## config.mk

```make
export PLATFORM = asap7
export DESIGN_NAME = mc_control_fsm
export DESIGN_NICKNAME = d
export VERILOG_FILES = /design/src/rtl/mc_ctrl_pkg.sv /design/src/rtl/mc_alu_decoder.sv /design/src/rtl/mc_control_fsm.sv
export SDC_FILE = /design/constraint.sdc
export NUM_CORES = 1
export LEC_CHECK = 0
export BUFFER_PORTS_ARGS = -buffer_cell BUFx4_ASAP7_75t_R
export CAP_MARGIN = 15
export CELL_PAD_IN_SITES_DETAIL_PLACEMENT = 1
export CELL_PAD_IN_SITES_GLOBAL_PLACEMENT = 2
export CORE_MARGIN = 1.5
export CORE_UTILIZATION = 32
export CORNER = BC
export DETAILED_ROUTE_END_ITERATION = 8
export MAX_ROUTING_LAYER = M5
export PLACE_DENSITY_LB_ADDON = 0.1
export SETUP_SLACK_MARGIN = 40.0
export SYNTH_ARGS = -nofsm -noshare
export SYNTH_HDL_FRONTEND = slang
export SYNTH_SLANG_ARGS = --single-unit
```

## constraint.sdc

```tcl
# times in ps, capacitances in fF
create_clock -name clk -period 519 [get_ports clk]
set_input_delay 103.8 -clock clk [delete_from_list [all_inputs] [get_ports clk]]
set_output_delay 103.8 -clock clk [all_outputs]
set_load 1 [all_outputs]
```

## src/rtl/mc_ctrl_pkg.sv

```systemverilog
// mc_ctrl_pkg: shared types and encodings for the multi-cycle MIPS control
// sequencer (state enum, ALU op codes, opcode/func values, mux encodings).
package mc_ctrl_pkg;

    typedef enum logic [3:0] {
        S_FETCH    = 4'd0,
        S_DECODE   = 4'd1,
        S_MEM_ADDR = 4'd2,
        S_MEM_RD   = 4'd3,
        S_MEM_WB   = 4'd4,
        S_MEM_WR   = 4'd5,
        S_R_EXEC   = 4'd6,
        S_R_WB     = 4'd7,
        S_I_EXEC   = 4'd8,
        S_I_WB     = 4'd9,
        S_BRANCH   = 4'd10,
        S_JUMP     = 4'd11,
        S_JAL      = 4'd12,
        S_JR       = 4'd13,
        S_LUI_WB   = 4'd14
    } state_t;

    // Which rule picks the ALU operation in the current state
    typedef enum logic [1:0] {
        CLS_ADD = 2'd0,
        CLS_SUB = 2'd1,
        CLS_R   = 2'd2,
        CLS_I   = 2'd3
    } alu_cls_t;

    localparam logic [3:0] ALU_ADD = 4'b0000;
    localparam logic [3:0] ALU_SUB = 4'b0001;
    localparam logic [3:0] ALU_AND = 4'b0010;
    localparam logic [3:0] ALU_OR  = 4'b0011;
    localparam logic [3:0] ALU_SLT = 4'b0100;

    localparam logic [5:0] OP_RTYPE = 6'h00;
    localparam logic [5:0] OP_J     = 6'h02;
    localparam logic [5:0] OP_JAL   = 6'h03;
    localparam logic [5:0] OP_BEQ   = 6'h04;
    localparam logic [5:0] OP_BNE   = 6'h05;
    localparam logic [5:0] OP_ADDI  = 6'h08;
    localparam logic [5:0] OP_SLTI  = 6'h0A;
    localparam logic [5:0] OP_ANDI  = 6'h0C;
    localparam logic [5:0] OP_LUI   = 6'h0F;
    localparam logic [5:0] OP_LW    = 6'h23;
    localparam logic [5:0] OP_SW    = 6'h2B;

    localparam logic [5:0] FN_JR  = 6'h08;
    localparam logic [5:0] FN_ADD = 6'h20;
    localparam logic [5:0] FN_SUB = 6'h22;
    localparam logic [5:0] FN_AND = 6'h24;
    localparam logic [5:0] FN_OR  = 6'h25;
    localparam logic [5:0] FN_SLT = 6'h2A;

    localparam logic [1:0] SRCB_B       = 2'b00;
    localparam logic [1:0] SRCB_FOUR    = 2'b01;
    localparam logic [1:0] SRCB_IMM     = 2'b10;
    localparam logic [1:0] SRCB_IMM_SH2 = 2'b11;

    localparam logic [1:0] PCSEL_ALU    = 2'b00;
    localparam logic [1:0] PCSEL_ALUOUT = 2'b01;
    localparam logic [1:0] PCSEL_JUMP   = 2'b10;
    localparam logic [1:0] PCSEL_REGA   = 2'b11;

    // States that own the shared memory port
    function automatic logic is_mem_state(input state_t s);
        return (s == S_FETCH) || (s == S_MEM_RD) || (s == S_MEM_WR);
    endfunction

endpackage

```

## src/rtl/mc_alu_decoder.sv

```systemverilog
// mc_alu_decoder: maps (state class, opcode, func) to the ALU operation and
// flags which R-type func codes the sequencer supports.
module mc_alu_decoder
    import mc_ctrl_pkg::*;
(
    input  alu_cls_t   alu_cls,
    input  logic [5:0] opcode,
    input  logic [5:0] func,
    output logic [3:0] alu_op,
    output logic       r_legal
);

    // Supported R-type func codes
    always_comb begin
        r_legal = 1'b0;
        case (func)
            FN_ADD, FN_SUB, FN_AND, FN_OR, FN_SLT, FN_JR: r_legal = 1'b1;
            default: r_legal = 1'b0;
        endcase
    end

    // ALU operation for the current state class
    always_comb begin
        alu_op = ALU_ADD;
        case (alu_cls)
            CLS_SUB: alu_op = ALU_SUB;
            CLS_R: begin
                case (func)
                    FN_SUB:  alu_op = ALU_SUB;
                    FN_AND:  alu_op = ALU_AND;
                    FN_OR:   alu_op = ALU_OR;
                    FN_SLT:  alu_op = ALU_SLT;
                    default: alu_op = ALU_ADD;
                endcase
            end
            CLS_I: begin
                case (opcode)
                    OP_SLTI: alu_op = ALU_SLT;
                    OP_ANDI: alu_op = ALU_AND;
                    default: alu_op = ALU_ADD;
                endcase
            end
            default: alu_op = ALU_ADD;
        endcase
    end

endmodule

```

## src/rtl/mc_control_fsm.sv

```systemverilog
// mc_control_fsm: Moore control sequencer for the multi-cycle MIPS datapath.
// Optional macro MEM_WAIT_EN: memory states stall on mem_ready with a
// MEM_LAT_MAX watchdog and a sticky mem_timeout output.
//
// state    | meaning
// FETCH    | read instruction at PC, IR <= mem, PC <= PC+4
// DECODE   | precompute branch target, dispatch on opcode/func
// MEM_ADDR | ALUOut <= A + sext(imm)
// MEM_RD   | MDR <= mem[ALUOut]
// MEM_WB   | rt <= MDR (done)
// MEM_WR   | mem[ALUOut] <= B (done)
// R_EXEC   | ALUOut <= A op B
// R_WB     | rd <= ALUOut (done)
// I_EXEC   | ALUOut <= A op sext(imm)
// I_WB     | rt <= ALUOut (done)
// BRANCH   | compare A-B, PC <= target if taken (done)
// JUMP     | PC <= jump target (done)
// JAL      | $31 <= PC, PC <= jump target (done)
// JR       | PC <= A (done)
// LUI_WB   | rt <= imm<<16 (done)
module mc_control_fsm
    import mc_ctrl_pkg::*;
#(
    parameter int MEM_LAT_MAX = 15
) (
    input  logic       clk,
    input  logic       rst,
    input  logic [5:0] opcode,
    input  logic [5:0] func,
    input  logic       Zero,
    input  logic       mem_ready,
    output logic       pc_en,
    output logic       IorD,
    output logic       MemRead,
    output logic       MemWrite,
    output logic       IRWrite,
    output logic       RegWrite,
    output logic       RegDst,
    output logic       MemToReg,
    output logic       IsJal,
    output logic       IsLui,
    output logic       ALUsrcA,
    output logic [1:0] ALUsrcB,
    output logic [1:0] PCselect,
    output logic [3:0] ALUop,
`ifdef MEM_WAIT_EN
    output logic       mem_timeout,
`endif
    output logic       instr_done,
    output logic       illegal_op
);

    state_t     state, state_nx;
    alu_cls_t   alu_cls;
    logic [3:0] alu_op;
    logic       r_legal;
    logic       mem_go;
    logic       wait_tc;
    logic       dec_illegal;
    logic       pc_en_base;

    mc_alu_decoder u_alu_dec (
        .alu_cls (alu_cls),
        .opcode  (opcode),
        .func    (func),
        .alu_op  (alu_op),
        .r_legal (r_legal)
    );

`ifdef MEM_WAIT_EN
    localparam int CW = (MEM_LAT_MAX < 1) ? 1 : $clog2(MEM_LAT_MAX + 1);

    logic [CW-1:0] wait_cnt;
    logic          timeout_q;

    assign mem_go  = mem_ready;
    assign wait_tc = is_mem_state(state) && !mem_ready && (wait_cnt == '0);
    assign mem_timeout = timeout_q && !rst;

    // Watchdog: down-counts consecutive wait cycles, reloads on any progress
    always_ff @(posedge clk) begin
        if (rst) begin
            wait_cnt  <= CW'(MEM_LAT_MAX);
            timeout_q <= 1'b0;
        end else begin
            if (is_mem_state(state) && !mem_ready && !wait_tc)
                wait_cnt <= wait_cnt - 1'b1;
            else
                wait_cnt <= CW'(MEM_LAT_MAX);
            if (wait_tc)
                timeout_q <= 1'b1;
        end
    end
`else
    localparam int unused_mem_lat = MEM_LAT_MAX;
    logic unused_mem_ready;

    assign unused_mem_ready = mem_ready;
    assign mem_go  = 1'b1;
    assign wait_tc = 1'b0;
`endif

    // ALU rule selection by state
    always_comb begin
        case (state)
            S_R_EXEC: alu_cls = CLS_R;
            S_I_EXEC: alu_cls = CLS_I;
            S_BRANCH: alu_cls = CLS_SUB;
            default:  alu_cls = CLS_ADD;
        endcase
    end

    // Next-state logic, including DECODE dispatch and watchdog abort
    always_comb begin
        state_nx    = state;
        dec_illegal = 1'b0;
        case (state)
            S_FETCH:    if (mem_go) state_nx = S_DECODE;
            S_DECODE: begin
                case (opcode)
                    OP_RTYPE: begin
                        if (!r_legal) begin
                            state_nx    = S_FETCH;
                            dec_illegal = 1'b1;
                        end else if (func == FN_JR) begin
                            state_nx = S_JR;
                        end else begin
                            state_nx = S_R_EXEC;
                        end
                    end
                    OP_LW, OP_SW:              state_nx = S_MEM_ADDR;
                    OP_ADDI, OP_SLTI, OP_ANDI: state_nx = S_I_EXEC;
                    OP_LUI:                    state_nx = S_LUI_WB;
                    OP_BEQ, OP_BNE:            state_nx = S_BRANCH;
                    OP_J:                      state_nx = S_JUMP;
                    OP_JAL:                    state_nx = S_JAL;
                    default: begin
                        state_nx    = S_FETCH;
                        dec_illegal = 1'b1;
                    end
                endcase
            end
            S_MEM_ADDR: state_nx = (opcode == OP_LW) ? S_MEM_RD : S_MEM_WR;
            S_MEM_RD:   if (mem_go) state_nx = S_MEM_WB;
            S_MEM_WR:   if (mem_go) state_nx = S_FETCH;
            S_R_EXEC:   state_nx = S_R_WB;
            S_I_EXEC:   state_nx = S_I_WB;
            default:    state_nx = S_FETCH;
        endcase
        if (wait_tc)
            state_nx = S_FETCH;
    end

    // State register
    always_ff @(posedge clk) begin
        if (rst)
            state <= S_FETCH;
        else
            state <= state_nx;
    end

    // Moore output decode; everything forced low while rst is high
    always_comb begin
        pc_en_base = 1'b0;
        IorD       = 1'b0;
        MemRead    = 1'b0;
        MemWrite   = 1'b0;
        IRWrite    = 1'b0;
        RegWrite   = 1'b0;
        RegDst     = 1'b0;
        MemToReg   = 1'b0;
        IsJal      = 1'b0;
        IsLui      = 1'b0;
        ALUsrcA    = 1'b0;
        ALUsrcB    = SRCB_B;
        PCselect   = PCSEL_ALU;
        ALUop      = alu_op;
        instr_done = 1'b0;
        illegal_op = 1'b0;
        case (state)
            S_FETCH: begin
                MemRead    = 1'b1;
                IRWrite    = mem_go;
                ALUsrcB    = SRCB_FOUR;
                pc_en_base = mem_go;
            end
            S_DECODE: begin
                ALUsrcB    = SRCB_IMM_SH2;
                illegal_op = dec_illegal;
            end
            S_MEM_ADDR: begin
                ALUsrcA = 1'b1;
                ALUsrcB = SRCB_IMM;
            end
            S_MEM_RD: begin
                MemRead = 1'b1;
                IorD    = 1'b1;
            end
            S_MEM_WB: begin
                RegWrite   = 1'b1;
                MemToReg   = 1'b1;
                instr_done = 1'b1;
            end
            S_MEM_WR: begin
                MemWrite   = 1'b1;
                IorD       = 1'b1;
                instr_done = mem_go;
            end
            S_R_EXEC: ALUsrcA = 1'b1;
            S_R_WB: begin
                RegWrite   = 1'b1;
                RegDst     = 1'b1;
                instr_done = 1'b1;
            end
            S_I_EXEC: begin
                ALUsrcA = 1'b1;
                ALUsrcB = SRCB_IMM;
            end
            S_I_WB: begin
                RegWrite   = 1'b1;
                instr_done = 1'b1;
            end
            S_BRANCH: begin
                ALUsrcA    = 1'b1;
                PCselect   = PCSEL_ALUOUT;
                instr_done = 1'b1;
            end
            S_JUMP: begin
                PCselect   = PCSEL_JUMP;
                pc_en_base = 1'b1;
                instr_done = 1'b1;
            end
            S_JAL: begin
                PCselect   = PCSEL_JUMP;
                pc_en_base = 1'b1;
                RegWrite   = 1'b1;
                IsJal      = 1'b1;
                instr_done = 1'b1;
            end
            S_JR: begin
                PCselect   = PCSEL_REGA;
                pc_en_base = 1'b1;
                instr_done = 1'b1;
            end
            S_LUI_WB: begin
                RegWrite   = 1'b1;
                IsLui      = 1'b1;
                instr_done = 1'b1;
            end
            default: ;
        endcase
        if (rst) begin
            pc_en_base = 1'b0;
            IorD       = 1'b0;
            MemRead    = 1'b0;
            MemWrite   = 1'b0;
            IRWrite    = 1'b0;
            RegWrite   = 1'b0;
            RegDst     = 1'b0;
            MemToReg   = 1'b0;
            IsJal      = 1'b0;
            IsLui      = 1'b0;
            ALUsrcA    = 1'b0;
            ALUsrcB    = SRCB_B;
            PCselect   = PCSEL_ALU;
            ALUop      = ALU_ADD;
            instr_done = 1'b0;
            illegal_op = 1'b0;
        end
    end

    // Branch resolution kept apart so Zero never feeds the Moore decode
    assign pc_en = pc_en_base ||
                   (!rst && (state == S_BRANCH) &&
                    ((opcode == OP_BEQ) ? Zero : !Zero));

endmodule

```

==> impl_results.md <==
* Post-Syn Area at 14.3 sq um
* Largest registers: state: 4 flops
* IO Pins at 37
* Wire length on M2 at 163 microns
* Reg-to-Reg End: state[0]$_SDFF_PP0_
* Slew margin rel. at 57.8%
* Hold depth at 2
* Ant diodes at 0
* Peak supply drop at 0.665 mV
* Levels on crit path at 7
* Setup Crit Path Kind: register to primary output
* Min Tclk post-route at about 370 ps
* Max stage delay on crit path at 87 ps
* Period utilisation layout at approximately 72%
* All-Layer GR Usage at 6.45%
* Reg-to-Reg Start: state[3]$_SDFF_PP0_
* Hold/Removal Path Class: register to register
* CTS buffer count at 3
* DIE HEIGHT at 9.69 microns
* M3 wire length at 190 microns
* FP Rows at 24
* Leak Pwr at 11.9 nW
* Pins Over Slew Limit at 0
* Final worst setup slack at between 100 and 150 ps
* Proportion of layout cells with a drive suffix above 1 at 40.5%
* CP startpoint kind: register
* Worst Tran Pin Value at 135 ps
* Initial Utilization at 33.3%
* Hold Fails Final Rpt at 0
* Vias at 1,333
* DRC at 0
* Routed WL per cell at 1.78 microns
* Ys Warns at 1
* HP Start: state[1]$_SDFF_PP0_
* Clk root buf: BUFx2
* CTS tree: built
* Final wirelength at about 380 microns
* Die X at 9.69 microns
* Hold_buf cts at 0
* Max Cap Violations at 0
* DRT antenna net count at 0
* Setup slack, reg-to-reg at 312 ps
* Clock transition at the registers of the reported paths at 8 ps
* Fin nets at 186
* Crit path capture type: primary output
* PwrDens at 2980 mW/mm^2
* Post-DP HPWL at 321 microns
* Cell variety after synth at 30
* Worst R2R Path Depth at 5
* CTS-repair resized insts at 0
* Hold endpoint: state[0]$_SDFF_PP0_
* Critical Path RT at slightly above 400 ps
* Pin count of the biggest net entering global routing at 20
* Worst-path cell chain: INVx8, NAND2x2, OR4x1, OR5x1, OA211x2, NOR2x2, BUFx4
* Register bit count reported by yosys at 4
* Clk_skew at 1.73 ps
* Number of flip-flops in the largest register at 4
* Top reg by flops: state
* DRT Pass-1 Iters at 2
* DP Worst Slack at 155 ps
* Final setup vio count at 0
* Post-CTS setup buffers at 0
* DR iter-0 viols at 7
* WL M4 at 13 microns
* Global route total overflow at 0
* Worst Path Max Fanout at 19
* # H-tree levels at 1
* Num Clock Sinks at 4
* Worst-Skew Late Latency at ~26 ps
* Vias in the first global route at 1,314
* Power, Total at around 54 uW
* Crit path arrival time at roughly 270 ps
* Syn nets at 159
* Kind of cell adding the most delay to the critical path: flip-flops
* Max Used Layer: M5
* Worst Path Buf+Inv at 2
* Core area at 43.0 sq um
* IO buf count at 34
* Post-synthesis cell count at 143
* Vias per std cell at 6.17
* Post-synthesis sequential area ratio at 8.15%
* Peak Freq at 2.69 GHz
* First-pass GRT wire length at 600 microns
* Setup TNS at 0 ps
* CP max stage cell: DFFHQNx1
* Unrepaired setup endpoints after global routing: false
* Most common cell after layout, fill and taps aside: BUFx4
* Syn avg cell area at 0.100 sq um
* Die area at 93.9 sq um
* Most frequent cells in the layout: BUFx4, INVx1, OR3x1, NAND2x1
* Max Root-Sink Buffers at 2
* Min Hold Slack at ~91 ps
* Routability cong. at 0.529
* Area Growth Syn to Fin at 27.5%
* Status: finished, final reports clean
synth_stat cells:
master    instances  area [sq um]
AND5x1            1         0.117
NOR2x2            1         0.146
AO221x1           1         0.146
AND3x1            8         0.700
OR5x1             3         0.350
XOR2x2            3         0.481
AOI211x1          2         0.350
BUFx12f           1         0.262
NOR2x1            8         0.700
BUFx2             9         0.656
INVx1            14         0.612
TIELOx1           1        0.0437
AOI21x1           8         0.933
NAND2x2           1         0.146
INVx2             1        0.0583
NAND2x1          11         0.962
OR2x2             4         0.350
AND2x2            6         0.525
OR3x1            14          1.22
DFFHQNx1          4          1.17
OA211x2           6         0.700
OAI21x1           2         0.233
AND4x1            6         0.612
OR4x1             8         0.816
BUFx6f            1         0.146
BUFx3             1        0.0875
AO21x1            8         0.700
OA21x2            8         0.816
INVx8             1         0.146
AO22x1            1         0.131
worst max path at each step:
stage | from | endpoint | slack [ps]
after floorplan | opcode[4] | pc_en | 198
final | state[2]$_SDFF_PP0_ | ALUop[0] | 147
after global placement | opcode[4] | pc_en | 155
after CTS | state[2]$_SDFF_PP0_ | ALUop[0] | 149
after global routing | state[2]$_SDFF_PP0_ | ALUop[0] | 141
after detailed placement | opcode[4] | pc_en | 155
kinds of logic after synthesis:
logic type,after synthesis,synth area share (%)
XOR/XNOR,3,3.36
buffers and inverters,28,13.7
other,1,0.305
flip-flops,4,8.15
AO/OA/AOI/OAI,36,28.0
AND/OR/NAND/NOR,71,46.4
area by class of cell:
type	count	area [sq um]
Sequential cell	4	1.17
Fill cell	332	24.8
Inverter	16	0.816
Timing Repair Buffer	34	3.47
Tap cell	48	1.40
Clock buffer	3	0.219
Tie cell	1	0.0437
Multi-Input combinational cell	110	11.1
worst reg2reg max path: stages, from the launching register on:
cell      delay, ps
DFFHQNx1         81
INVx1            38
OR4x1            34
AOI21x1          11
OA211x2          20
OA21x2           15
routing by layer:
layer / track usage, % / up-vias
M1: - / 558
M2: 11.0 / 697
M3: 10.8 / 57
M4: 0.492 / 21
M5: 1.35 / 0
M6: - / 0
M7: - / -
through the flow:
stage | utilization [%] | instance area [sq um] | std cells
finish | 42.4 | 18.3 | 216
global placement | 41.9 | 18.0 | 213
floorplan | - | 14.3 | 143
global route | 42.4 | 18.3 | 216
CTS | 42.4 | 18.3 | 216
detailed placement | 41.9 | 18.0 | 213
where the power goes:
part	internal [mW]	switching [mW]
Combinational	0.0142	0.0126
Sequential	0.0124	0.00256
Clock	0.00761	0.00495
Total	0.0342	0.0201
Power figures use the tool's default switching activity.
